==> src/rtl/config_scan_loader.sv <==
// config_scan_loader: serialises bitstream words LSB-first onto a configuration scan chain.
// Optional feature macro CFG_READBACK_EN: recirculating readback with CRC-16 compare.
module config_scan_loader #(
    parameter int CHAIN_LEN = 32,
    parameter int WORD_W    = 8
) (
    input  logic              clk,
    input  logic              rst_n,
    input  logic              start,
    input  logic              abort,
    input  logic [WORD_W-1:0] cfg_data,
    input  logic              cfg_valid,
    output logic              cfg_ready,
    output logic              chain_si,
    output logic              scan_en,
    input  logic              chain_so,
    output logic              busy,
    output logic              done,
    output logic              error
);
    localparam int NWORDS    = (CHAIN_LEN + WORD_W - 1) / WORD_W;
    localparam int LAST_BITS = CHAIN_LEN - (NWORDS - 1) * WORD_W;
    localparam int CW        = $clog2(CHAIN_LEN + WORD_W + 1);
    localparam logic [CW-1:0] WORD_END  = CW'(WORD_W - 1);
    localparam logic [CW-1:0] LAST_END  = CW'(LAST_BITS - 1);
    localparam logic [CW-1:0] LAST_WORD = CW'(NWORDS - 1);

`ifdef CFG_READBACK_EN
    typedef enum logic [2:0] {IDLE, FETCH, SHIFT, READBACK, DONE} state_t;
    localparam state_t LOAD_END = READBACK;
    localparam logic [CW-1:0] CHAIN_END = CW'(CHAIN_LEN - 1);
`else
    typedef enum logic [1:0] {IDLE, FETCH, SHIFT, DONE} state_t;
    localparam state_t LOAD_END = DONE;
`endif

    state_t            state, state_nxt;
    logic [WORD_W-1:0] sr;
    logic [CW-1:0]     cnt, wcnt;
    logic              take, launch, word_last, bit_last;

    assign launch    = state == IDLE && start && !abort;
    assign take      = state == FETCH && cfg_valid && !abort;
    assign word_last = wcnt == LAST_WORD;
    // the final word may be partial: only its low LAST_BITS bits go out
    assign bit_last  = cnt == (word_last ? LAST_END : WORD_END);

`ifdef CFG_READBACK_EN
    logic [15:0] crc_tx, crc_rx, crc_rx_nxt;
    logic        rb_ok;

    function automatic logic [15:0] crc_step(input logic [15:0] c, input logic b);
        return {c[14:0], 1'b0} ^ ((c[15] ^ b) ? 16'h1021 : 16'h0000);
    endfunction

    assign crc_rx_nxt = crc_step(crc_rx, chain_so);
    assign rb_ok      = crc_rx_nxt == crc_tx;

    // CRC over driven bits, CRC over returned bits, and the sticky mismatch flag
    always_ff @(posedge clk or negedge rst_n) begin
        if (!rst_n) begin
            crc_tx <= '1;
            crc_rx <= '1;
            error  <= 1'b0;
        end else if (launch) begin
            crc_tx <= '1;
            crc_rx <= '1;
            error  <= 1'b0;
        end else begin
            if (state == SHIFT) crc_tx <= crc_step(crc_tx, sr[0]);
            if (state == READBACK) crc_rx <= crc_rx_nxt;
            if (state == READBACK && cnt == CHAIN_END && !abort && !rb_ok) error <= 1'b1;
        end
    end
`else
    logic unused_so;
    assign unused_so = chain_so;
    assign error     = 1'b0;
`endif

    // state register
    always_ff @(posedge clk or negedge rst_n) begin
        if (!rst_n) state <= IDLE;
        else state <= state_nxt;
    end

    // word buffer and bit/word counters
    always_ff @(posedge clk or negedge rst_n) begin
        if (!rst_n) begin
            sr   <= '0;
            cnt  <= '0;
            wcnt <= '0;
        end else if (launch) begin
            cnt  <= '0;
            wcnt <= '0;
        end else if (take) begin
            sr <= cfg_data;
        end else if (state == SHIFT) begin
            sr  <= sr >> 1;
            cnt <= bit_last ? '0 : cnt + 1'b1;
            if (bit_last) wcnt <= wcnt + 1'b1;
        end
`ifdef CFG_READBACK_EN
        else if (state == READBACK) begin
            cnt <= cnt + 1'b1;
        end
`endif
    end

    // next state and Moore outputs; abort overrides every transition
    always_comb begin
        state_nxt = state;
        cfg_ready = 1'b0;
        scan_en   = 1'b0;
        chain_si  = 1'b0;
        done      = 1'b0;
        busy      = state != IDLE;
        case (state)
            IDLE:  state_nxt = start ? FETCH : IDLE;
            FETCH: begin
                cfg_ready = 1'b1;
                state_nxt = cfg_valid ? SHIFT : FETCH;
            end
            SHIFT: begin
                scan_en   = 1'b1;
                chain_si  = sr[0];
                state_nxt = !bit_last ? SHIFT : !word_last ? FETCH : LOAD_END;
            end
`ifdef CFG_READBACK_EN
            READBACK: begin
                scan_en   = 1'b1;
                chain_si  = chain_so;
                state_nxt = cnt != CHAIN_END ? READBACK : rb_ok ? DONE : IDLE;
            end
`endif
            default: begin
                done      = 1'b1;
                state_nxt = IDLE;
            end
        endcase
        if (abort) state_nxt = IDLE;
    end
endmodule

==> config.mk <==
export PLATFORM = ihp-sg13g2
export DESIGN_NAME = config_scan_loader
export DESIGN_NICKNAME = d
export VERILOG_FILES = /design/src/rtl/config_scan_loader.sv
export SDC_FILE = /design/constraint.sdc
export NUM_CORES = 1
export LEC_CHECK = 0
export BUFFER_PORTS_ARGS = -buffer_cell sg13g2_buf_4
export CAP_MARGIN = 10
export CORE_AREA = 22 22 85 88
export DETAILED_ROUTE_END_ITERATION = 8
export DIE_AREA = 0 0 107 110
export HOLD_SLACK_MARGIN = 0.12
export MAX_ROUTING_LAYER = Metal4
export PLACE_DENSITY = 0.76
export SKIP_LAST_GASP = 1
export SLEW_MARGIN = 20
export SYNTH_ARGS = -nofsm -noshare
export SYNTH_HDL_FRONTEND = slang
export SYNTH_SLANG_ARGS = --single-unit
==> constraint.sdc <==
create_clock -name clk -period 1.6 [get_ports clk]
set_clock_uncertainty 0.15 [all_clocks]
set_input_delay 0.32 -clock clk [delete_from_list [all_inputs] [get_ports clk]]
set_output_delay 0.32 -clock clk [all_outputs]
set_load 0.02 [all_outputs]
==> impl_metrics.toml, run 1 <==
[status]
status = "finished clean"

[power]
p_clk_share_pct = 14.8
p_sw_share_pct = 17.9
power.leakage_uw = 0.118
p_comb_share_pct = 11.5
power_density_mw_per_mm2 = 523
seqPwrFrac_pct = 73.7
p_int_uw = 1010
p_total_uw = 1230
ir_drop_mv = 2.54
power_switching_uw = 221

[yosys]
avgSynthCellArea_sq_um = 16.6
synth_compound_area_share_pct = 14.2
ys_seq_area_share_pct = 53.3
synthXorXnorAreaFrac_pct = 3.59
ys_warn_count = 1
synth_comb_area_leader = "simple AND/OR/NAND/NOR gates"
netlist_instances = 122
ys_ff_latch = 22
syn-cell-area_sq_mm = 0.00202
syn-num-nets = 136
ys_types = 27
synthSimpleGateAreaFrac_pct = 20.3
synthMuxAreaShare_pct = 0.897

[floorplanning]
io_pins = 20
core_area_sq_mm = 0.00404
floorplan.initialDensity_pct = 50.1
rows = 17
fp.dieH_um = 110
die_w_um = 107
nWellTaps = 0
die-area_sq_mm = 0.0118

[setup_path]
cp_max_fo = 7
r2r_end = "wcnt[2]$_DFFE_PN0P_"
end_kind = "register"
cp-startpoint = "state[1]$_DFF_PN0_"
crit_family = "simple AND/OR/NAND/NOR gates"
reg2reg_slack_ns = 0.12
crit_chain = "nor2b_2, nand4_1, buf_2, or3_1, a21oi_1"
startpoint_type = "register"
crit_arrival_ns = 1.40
critPathBufInv = 1
crit_path_max_incr_delay_ns = 0.34
required_ns = 1.53
r2r_start = "state[1]$_DFF_PN0_"
ff2ff_path_depth = 5
crit_type = "reg2reg"
crit_slowest_cell = "nand4_1"

[drt]
vias = 889
post_drt_wl_per_cell_um = 22.5
drc = 0
wl_metal4_um = 49
wirelength_metal2_um = 2040
drt_first_pass_iters = 4
wl_metal3_um = 1300
drtIter0Drc = 49
ant_nets = 0
wl_um = 3390
viasPerCell = 5.89

[finish]
layout-drive-gt1-share_pct = 15.9
fin_nets = 165
diodes = 0
area_growth_pct = 16.5

[grt]
grt_max_degree = 9
grt_pass1_vias = 903
grt_usage_pct = 6.06
antenna_found_initial = 0
grt_pass1_wl_um = 5540
overflow = 0

[cts]
path_clk_slew_ns = 0.07
cts_setup_buffers = 0
cts_sinks = 22
cts.root.buffer_cell = "buf_2"
clk_path_buf_depth = 2
htreeDepth = 2
cts_inserted_buffers = 5
clock_latency_ns = 0.19
cts_tree = "done"

[place]
place_ws_ns = 0.144
dp_hpwl_um = 2580
gp_congestion = 0.556
numPortBuffers = 17

[worst_hold_path]
worstHoldPathType = "reg2reg"
holdPathStages = 2
min_to = "sr[0]$_DFFE_PN0P_"
min_from = "sr[0]$_DFFE_PN0P_"

[timing]
hold_slack_ns = 0.158
fin_tns_setup_ns = 0
finalCritPeriodShare_pct = 92.4
max_slew_margin_pct = 86.2
grt_setup_unrepaired = "no"
final.setup.worst_slack_ns = 0.122
hold_viol = 0
slew_viol_final = 0
tightest_slew_ns = 0.347
period_needed_ns = 1.48
timing.fmax_mhz = 677
setup_violations = 0
drv_fanout = 0

[flow_run]
cap_violations = 0
-- worst min-delay path: cells and delay by family, from the launching register on --
family,cells,cell delay [ns]
buffers and inverters,1,0.03
AO/OA/AOI/OAI,1,0.05
flip-flops,1,0.19
-- area by class of cell --
type	count	area (sq um)
Sequential cell	22	1080
Inverter	12	65.3
Fill cell	217	1680
Timing Repair Buffer	30	361
Clock inverter	2	10.9
Multi-Input combinational cell	79	789
Clock buffer	5	45.4
Tie cell	1	7.26
-- logic make-up after synthesis --
| kind of cell | Yosys count |
|---|---|
| flops | 22 |
| compound gates | 30 |
| other cells | 1 |
| mux | 1 |
| xor+xnor | 5 |
| buf+inv | 20 |
| simple gates | 43 |
-- stage by stage --
stage | instances | utilization (%) | instance area, sq um
after floorplan | 122 | - | 2020
after global placement | 142 | 56.1 | 2270
after detailed placement | 142 | 56.1 | 2270
after CTS | 150 | 57.9 | 2340
after global routing | 151 | 58.3 | 2360
final | 151 | 58.3 | 2360
-- cell usage in the layout (no fill, tap or decap) --
master	netlist	final
nor2b_2	1	1
and2_1	5	5
or3_1	5	5
nand4_1	4	4
a21oi_1	6	6
or4_1	1	1
mux2_1	1	1
xor2_1	3	3
nand3b_1	1	1
dlygate4sd3_1	0	2
nand3_1	2	2
inv_1	12	14
buf_1	5	10
xnor2_1	2	2
nand2b_1	2	2
nor2b_1	6	6
dfrbpq_1	22	22
or2_1	2	2
nor2_1	7	7
nand2_1	5	5
buf_4	1	17
nor4_1	2	2
a21o_1	1	1
a22oi_1	7	7
tielo	1	1
buf_2	1	6
o21ai_1	16	16
-- power by group through the flow --
stage	Sequential, uW	Clock [uW]	Combinational, uW
CTS	909	187	143
global route	912	213	161
finish	908	182	142
detailed placement	923	0	138
global placement	920	0	132
floorplan	914	0	89.2
-- state kept, by name (all words and copies together) (netlist names) --
register / flops
wcnt: 6
sr: 8
state: 2
cnt: 6
-- per-layer routing --
layer   vias up  track usage, %  part of all wire [%]
Metal5        -               -                     0
Metal4        0               0                   1.4
Metal3       12            6.15                    38
Metal2      394            12.0                    60
Metal1      483               -                     -
-- what timing repair did --
action	in CTS	in global routing
resized for setup	0	0
hold endpoints to repair	1	1
hold buffers	1	1
-- cell usage after synthesis, drive strengths merged --
| cell type | instances | share of area [%] |
|---|---|---|
| a21oi | 6 | 2.7 |
| inv | 12 | 3.2 |
| nand4 | 4 | 2.2 |
| a21o | 1 | 0.63 |
| nor2 | 7 | 2.5 |
| mux2 | 1 | 0.90 |
| or2 | 2 | 0.90 |
| nand3 | 2 | 0.90 |
| or4 | 1 | 0.72 |
| nand2 | 5 | 1.8 |
| nand3b | 1 | 0.63 |
| nand2b | 2 | 0.90 |
| a22oi | 7 | 3.8 |
| and2 | 5 | 2.2 |
| nor4 | 2 | 1.1 |
| tielo | 1 | 0.36 |
| xnor2 | 2 | 1.4 |
| dfrbpq | 22 | 53 |
| o21ai | 16 | 7.2 |
| or3 | 5 | 3.1 |
| buf | 8 | 4.1 |
| xor2 | 3 | 2.2 |
| nor2b | 7 | 3.3 |
-- how the worst max path moves through the flow --
stage	endpoint	cells past startpoint	slack, ns
2_1_floorplan	chain_si	4	0.33
3_3_place_gp	wcnt[2]$_DFFE_PN0P_	5	0.22
3_5_place_dp	wcnt[2]$_DFFE_PN0P_	5	0.14
4_1_cts	chain_si	4	0.11
5_1_grt	wcnt[2]$_DFFE_PN0P_	5	0.007
6_report	wcnt[2]$_DFFE_PN0P_	5	0.12
(Power assumes the default switching activity.)
==> run 2: changes to the inputs <==
- CELL_PAD_IN_SITES_DETAIL_PLACEMENT: not set -> 1
- CELL_PAD_IN_SITES_GLOBAL_PLACEMENT: not set -> 1
- CORE_AREA: 22 22 85 88 -> not set
- CORE_MARGIN: not set -> 22
- CORE_UTILIZATION: not set -> 44
- DIE_AREA: 0 0 107 110 -> not set
- HOLD_SLACK_MARGIN: 0.12 -> 0.02
- PLACE_DENSITY: 0.76 -> not set
- PLACE_DENSITY_LB_ADDON: not set -> 0.1
- SLEW_MARGIN: 20 -> not set
==> run 2 against run 1 <==
Net effect:
- critical path depth is 1 lower
- sequential power hardly changed
- clock power hardly changed
- worst hold slack worse by 0.054 ns
==> impl_metrics.toml, run 2 (same netlist as run 1, synthesis figures left out) <==
[place]
numPortBuffers = 17
gp_congestion = 0.585
post-place-cells = 142
dp_hpwl_um = 2840
place_ws_ns = 0.158

[flow_run]
cap_violations = 0

[grt]
overflow = 0
grt_pass1_wl_um = 6030
grt_max_degree = 9
grt_pass1_vias = 949
antenna_found_initial = 0
grt_usage_pct = 6.24

[cts]
cts_setup_buffers = 0
cts_tree = "done"
cts.root.buffer_cell = "buf_2"
htreeDepth = 2
clock_latency_ns = 0.20
cts_inserted_buffers = 5
cts_hold_buf = 0
cts_resized = 0
clk_path_buf_depth = 2
path_clk_slew_ns = 0.07
cts_sinks = 22

[power]
p_comb_share_pct = 11.4
p_int_uw = 1010
power_density_mw_per_mm2 = 530
ir_drop_mv = 1.49
p_clk_share_pct = 14.8
power.leakage_uw = 0.124
p_sw_share_pct = 18.1
seqPwrFrac_pct = 73.8
power_switching_uw = 224

[setup_path]
required_ns = 1.13
reg2reg_slack_ns = 0.15
end_kind = "output port"
cp_max_fo = 6
crit_path_end = "chain_si"
r2r_start = "cnt[2]$_DFFE_PN0P_"
r2r_end = "wcnt[2]$_DFFE_PN0P_"
crit_arrival_ns = 1.02
cp-startpoint = "state[1]$_DFF_PN0_"
crit_type = "reg2out"
ff2ff_path_depth = 5
startpoint_type = "register"

[worst_hold_path]
worstHoldPathType = "in2reg"
min_from = "abort"

[timing]
hold_viol = 0
slew_viol_final = 0
fin_tns_setup_ns = 0
max_slew_margin_pct = 85.7
finalCritPeriodShare_pct = 93.0
period_needed_ns = 1.49
final.setup.worst_slack_ns = 0.112
tightest_slew_ns = 0.358
drv_fanout = 0
timing.fmax_mhz = 672
grt_setup_unrepaired = "no"
setup_violations = 0
hold_slack_ns = 0.104

[finish]
area_growth_pct = 15.2
fin_nets = 163
top_register = "sr"
diodes = 0
layout-drive-gt1-share_pct = 16.1
nFillCells = 301
layout_commonest_cell = "dfrbpq_1"
finalCoreUtilization_pct = 53.6
mostFrequentLayoutCells = "dfrbpq_1, buf_4, o21ai_1"
fin_cells = 149
largest_reg_flops = 8
largest_registers = "sr: 8 flops, cnt: 6 flops, wcnt: 6 flops"

[floorplanning]
core_area_sq_mm = 0.00435
nWellTaps = 0
io_pins = 20
rows = 17
floorplan.initialDensity_pct = 46.5
die_w_um = 112
fp.dieH_um = 112
die-area_sq_mm = 0.0125

[drt]
wirelength_metal2_um = 2050
drtIter0Drc = 35
wl_um = 3600
ant_nets = 0
post_drt_wl_per_cell_um = 24.1
drt_first_pass_iters = 4
wl_metal3_um = 1530
vias = 911
drc = 0
wl_metal4_um = 17
viasPerCell = 6.11

[status]
status = "finished clean"
run 2: changes by cell type in the layout (fill, tap and decap cells not counted):
cell / change
dlygate4sd3_1: -2
buf_4: +1
buf_2: -1
run 2: worst max-delay path, cell delays in order, from the launching register on:
cell	delay (ns)
dfrbpq_1	0.25
nor2b_2	0.18
buf_1	0.17
and2_1	0.12
buf_4	0.10
run 2: metrics by stage:
stage,total power (uW),area (sq um)
after global placement,1060,2270
final,1230,2330
after global routing,1290,2330
after detailed placement,1070,2270
after CTS,1240,2330
after floorplan,1000,2020
run 2: metal layers:
metal	share of wire, %	vias to the layer above	global-route usage [%]
Metal1	-	481	-
Metal2	57	422	12.1
Metal3	43	8	6.54
Metal4	0.47	0	0
Metal5	0	-	-
run 2: worst min path at each step:
stage | endpoint | cells past startpoint | slack [ns]
final | state[0]$_DFF_PN0_ | 2 | 0.10
after global routing | state[0]$_DFF_PN0_ | 2 | 0.08
after CTS | state[0]$_DFF_PN0_ | 2 | 0.1
after detailed placement | sr[6]$_DFFE_PN0P_ | 2 | 0.14
after global placement | sr[7]$_DFFE_PN0P_ | 2 | 0.14
after floorplan | sr[0]$_DFFE_PN0P_ | 2 | 0.13
run 2: power by group through the flow:
stage	sequential, uW	combinational [uW]	clock [uW]
final	910	141	182
after global routing	918	161	206
after CTS	912	143	187
after detailed placement	927	139	0
after global placement	920	135	0
after floorplan	914	89.2	0
run 2: layout make-up:
| cell class | instances | area (sq um) | area share [%] |
|---|---|---|---|
| sequential | 22 | 1080 | 46.3 |
| clock inverter | 2 | 10.9 | 0.467 |
| timing repair buffer | 28 | 334 | 14.3 |
| inverter | 12 | 65.3 | 2.80 |
| multi-input combinational | 79 | 789 | 33.9 |
| clock buffer | 5 | 45.4 | 1.95 |
| tie | 1 | 7.26 | 0.312 |
==> run 3: changes to the inputs <==
- CORE_UTILIZATION: 44 -> 40
==> run 3 against run 2 <==
Net effect:
- first-iteration DRC count increased by 8.6%
- count of clock-buffer cells in the layout unchanged
- routed wire length increased by 2.5%
- non-clock buffer count decreased by 1
- critical path depth unchanged
- clock power increased by 33%
- cell area increased by 0.55%
- sequential power about the same
- register-to-register slack improved by 0.09 ns
- flip-flop and latch count unchanged
- combinational power decreased by 3%
- critical endpoint unchanged
- largest cell class unchanged
==> impl_metrics.toml, run 3 (same netlist as run 1, synthesis figures left out) <==
[status]
status = "finished clean"

[timing]
tightest_slew_ns = 0.229
grt_setup_unrepaired = "no"
final.setup.worst_slack_ns = 0.193
fin_tns_setup_ns = 0
max_slew_margin_pct = 90.9
hold_viol = 0
drv_fanout = 0
period_needed_ns = 1.41
setup_violations = 0
finalCritPeriodShare_pct = 87.9
slew_viol_final = 0
timing.fmax_mhz = 711

[drt]
drt_first_pass_iters = 4
viasPerCell = 5.89
drc = 0
post_drt_wl_per_cell_um = 24.9
wl_um = 3690
vias = 872
ant_nets = 0
drtIter0Drc = 38

[place]
dp_hpwl_um = 2800
numPortBuffers = 17
place_ws_ns = 0.248
gp_congestion = 0.587
dpl_cell_area_sq_mm = 0.00226
post-place-cells = 141

[setup_path]
crit_family = "simple AND/OR/NAND/NOR gates"
crit_slowest_cell = "dfrbpq_1"
crit_path_max_incr_delay_ns = 0.24
crit_arrival_ns = 0.94
end_kind = "output port"
startpoint_type = "register"
required_ns = 1.13
critPathBufInv = 2
crit_type = "reg2out"
cp_max_fo = 6
crit_chain = "nor2b_2, buf_1, and2_1, buf_4"

[finish]
layout-drive-gt1-share_pct = 15.5
fin_nets = 162
top_register = "sr"
fin_cells = 148
mostFrequentLayoutCells = "buf_4, dfrbpq_1, o21ai_1"
fin_area_sq_mm = 0.00234
largest_reg_flops = 8
diodes = 0
area_growth_pct = 15.8
largest_registers = "sr: 8 flops, cnt: 6 flops, wcnt: 6 flops"

[cts]
cts_sinks = 22
clk_path_buf_depth = 2
cts_setup_buffers = 0
cts.root.buffer_cell = "buf_4"
clock_latency_ns = 0.19
cts_tree = "done"
cts_hold_buf = 0
cts_resized = 0
path_clk_slew_ns = 0.04
cts_inserted_buffers = 5
htreeDepth = 2

[worst_hold_path]
worstHoldPathType = "in2reg"

[floorplanning]
io_pins = 20
rows = 18
nWellTaps = 0
fp.dieH_um = 115
die-area_sq_mm = 0.0133
core_area_sq_mm = 0.00480
die_w_um = 115
floorplan.initialDensity_pct = 42.1

[power]
power.leakage_uw = 0.150
ir_drop_mv = 4.24
seqPwrFrac_pct = 70.7
p_total_uw = 1290
p_sw_share_pct = 17.4
power_switching_uw = 225
p_clk_share_pct = 18.7
power_density_mw_per_mm2 = 551
p_int_uw = 1070
p_comb_share_pct = 10.6

[grt]
grt_pass1_vias = 956
grt_pass1_wl_um = 6010
antenna_found_initial = 0
grt_usage_pct = 5.87
grt_max_degree = 9
overflow = 0

[flow_run]
cap_violations = 0
==> run 3: cell types whose count changed in the layout (fill, tap and decap cells not counted) <==
cell	previous run	this run
buf_4	18	22
buf_2	5	0
==> run 3: path summary, 6_finish.rpt <==
kind	start	end	slack (ns)	cells after the start
max in group asynchronous	rst_n	cnt[3]$_DFFE_PN0P_	0.81	2
max	state[1]$_DFF_PN0_	chain_si	0.19	4
max reg2reg	cnt[2]$_DFFE_PN0P_	wcnt[1]$_DFFE_PN0P_	0.24	6
min	abort	state[0]$_DFF_PN0_	0.12	2
min reg2reg	sr[6]$_DFFE_PN0P_	sr[6]$_DFFE_PN0P_	0.15	2
min in group asynchronous	rst_n	cnt[2]$_DFFE_PN0P_	0.19	1
==> run 3: final cells by class <==
type,count,area (sq um)
clock buffers,5,72.6
tie cells,1,7.26
clock inverters,2,10.9
flip-flops and latches,22,1080
repair buffers,27,319
multi-input cells,79,789
inverters,12,65.3
fillers,343,2460
==> run 3: metal layers <==
layer | vias to the layer above | wire [um] | GRT usage, %
Metal1 | 479 | - | -
Metal2 | 388 | 1990 | 10.6
Metal3 | 5 | 1650 | 6.73
Metal4 | 0 | 45 | 0
Metal5 | - | 0 | -
==> run 3: metrics by stage <==
| stage | hold WS [ns] | utilization [%] |
|---|---|---|
| floorplan | 0.127 | - |
| global placement | 0.140 | 47.1 |
| detailed placement | 0.143 | 47.1 |
| CTS | 0.112 | 48.8 |
| global route | 0.107 | 48.8 |
| finish | 0.115 | 48.8 |
==> run 3: power by group through the flow <==
stage	clock network, uW	logic [uW]	registers, uW
floorplan	0	89.2	914
global placement	0	135	921
detailed placement	0	139	925
CTS	249	142	914
global route	265	156	919
finish	242	137	913
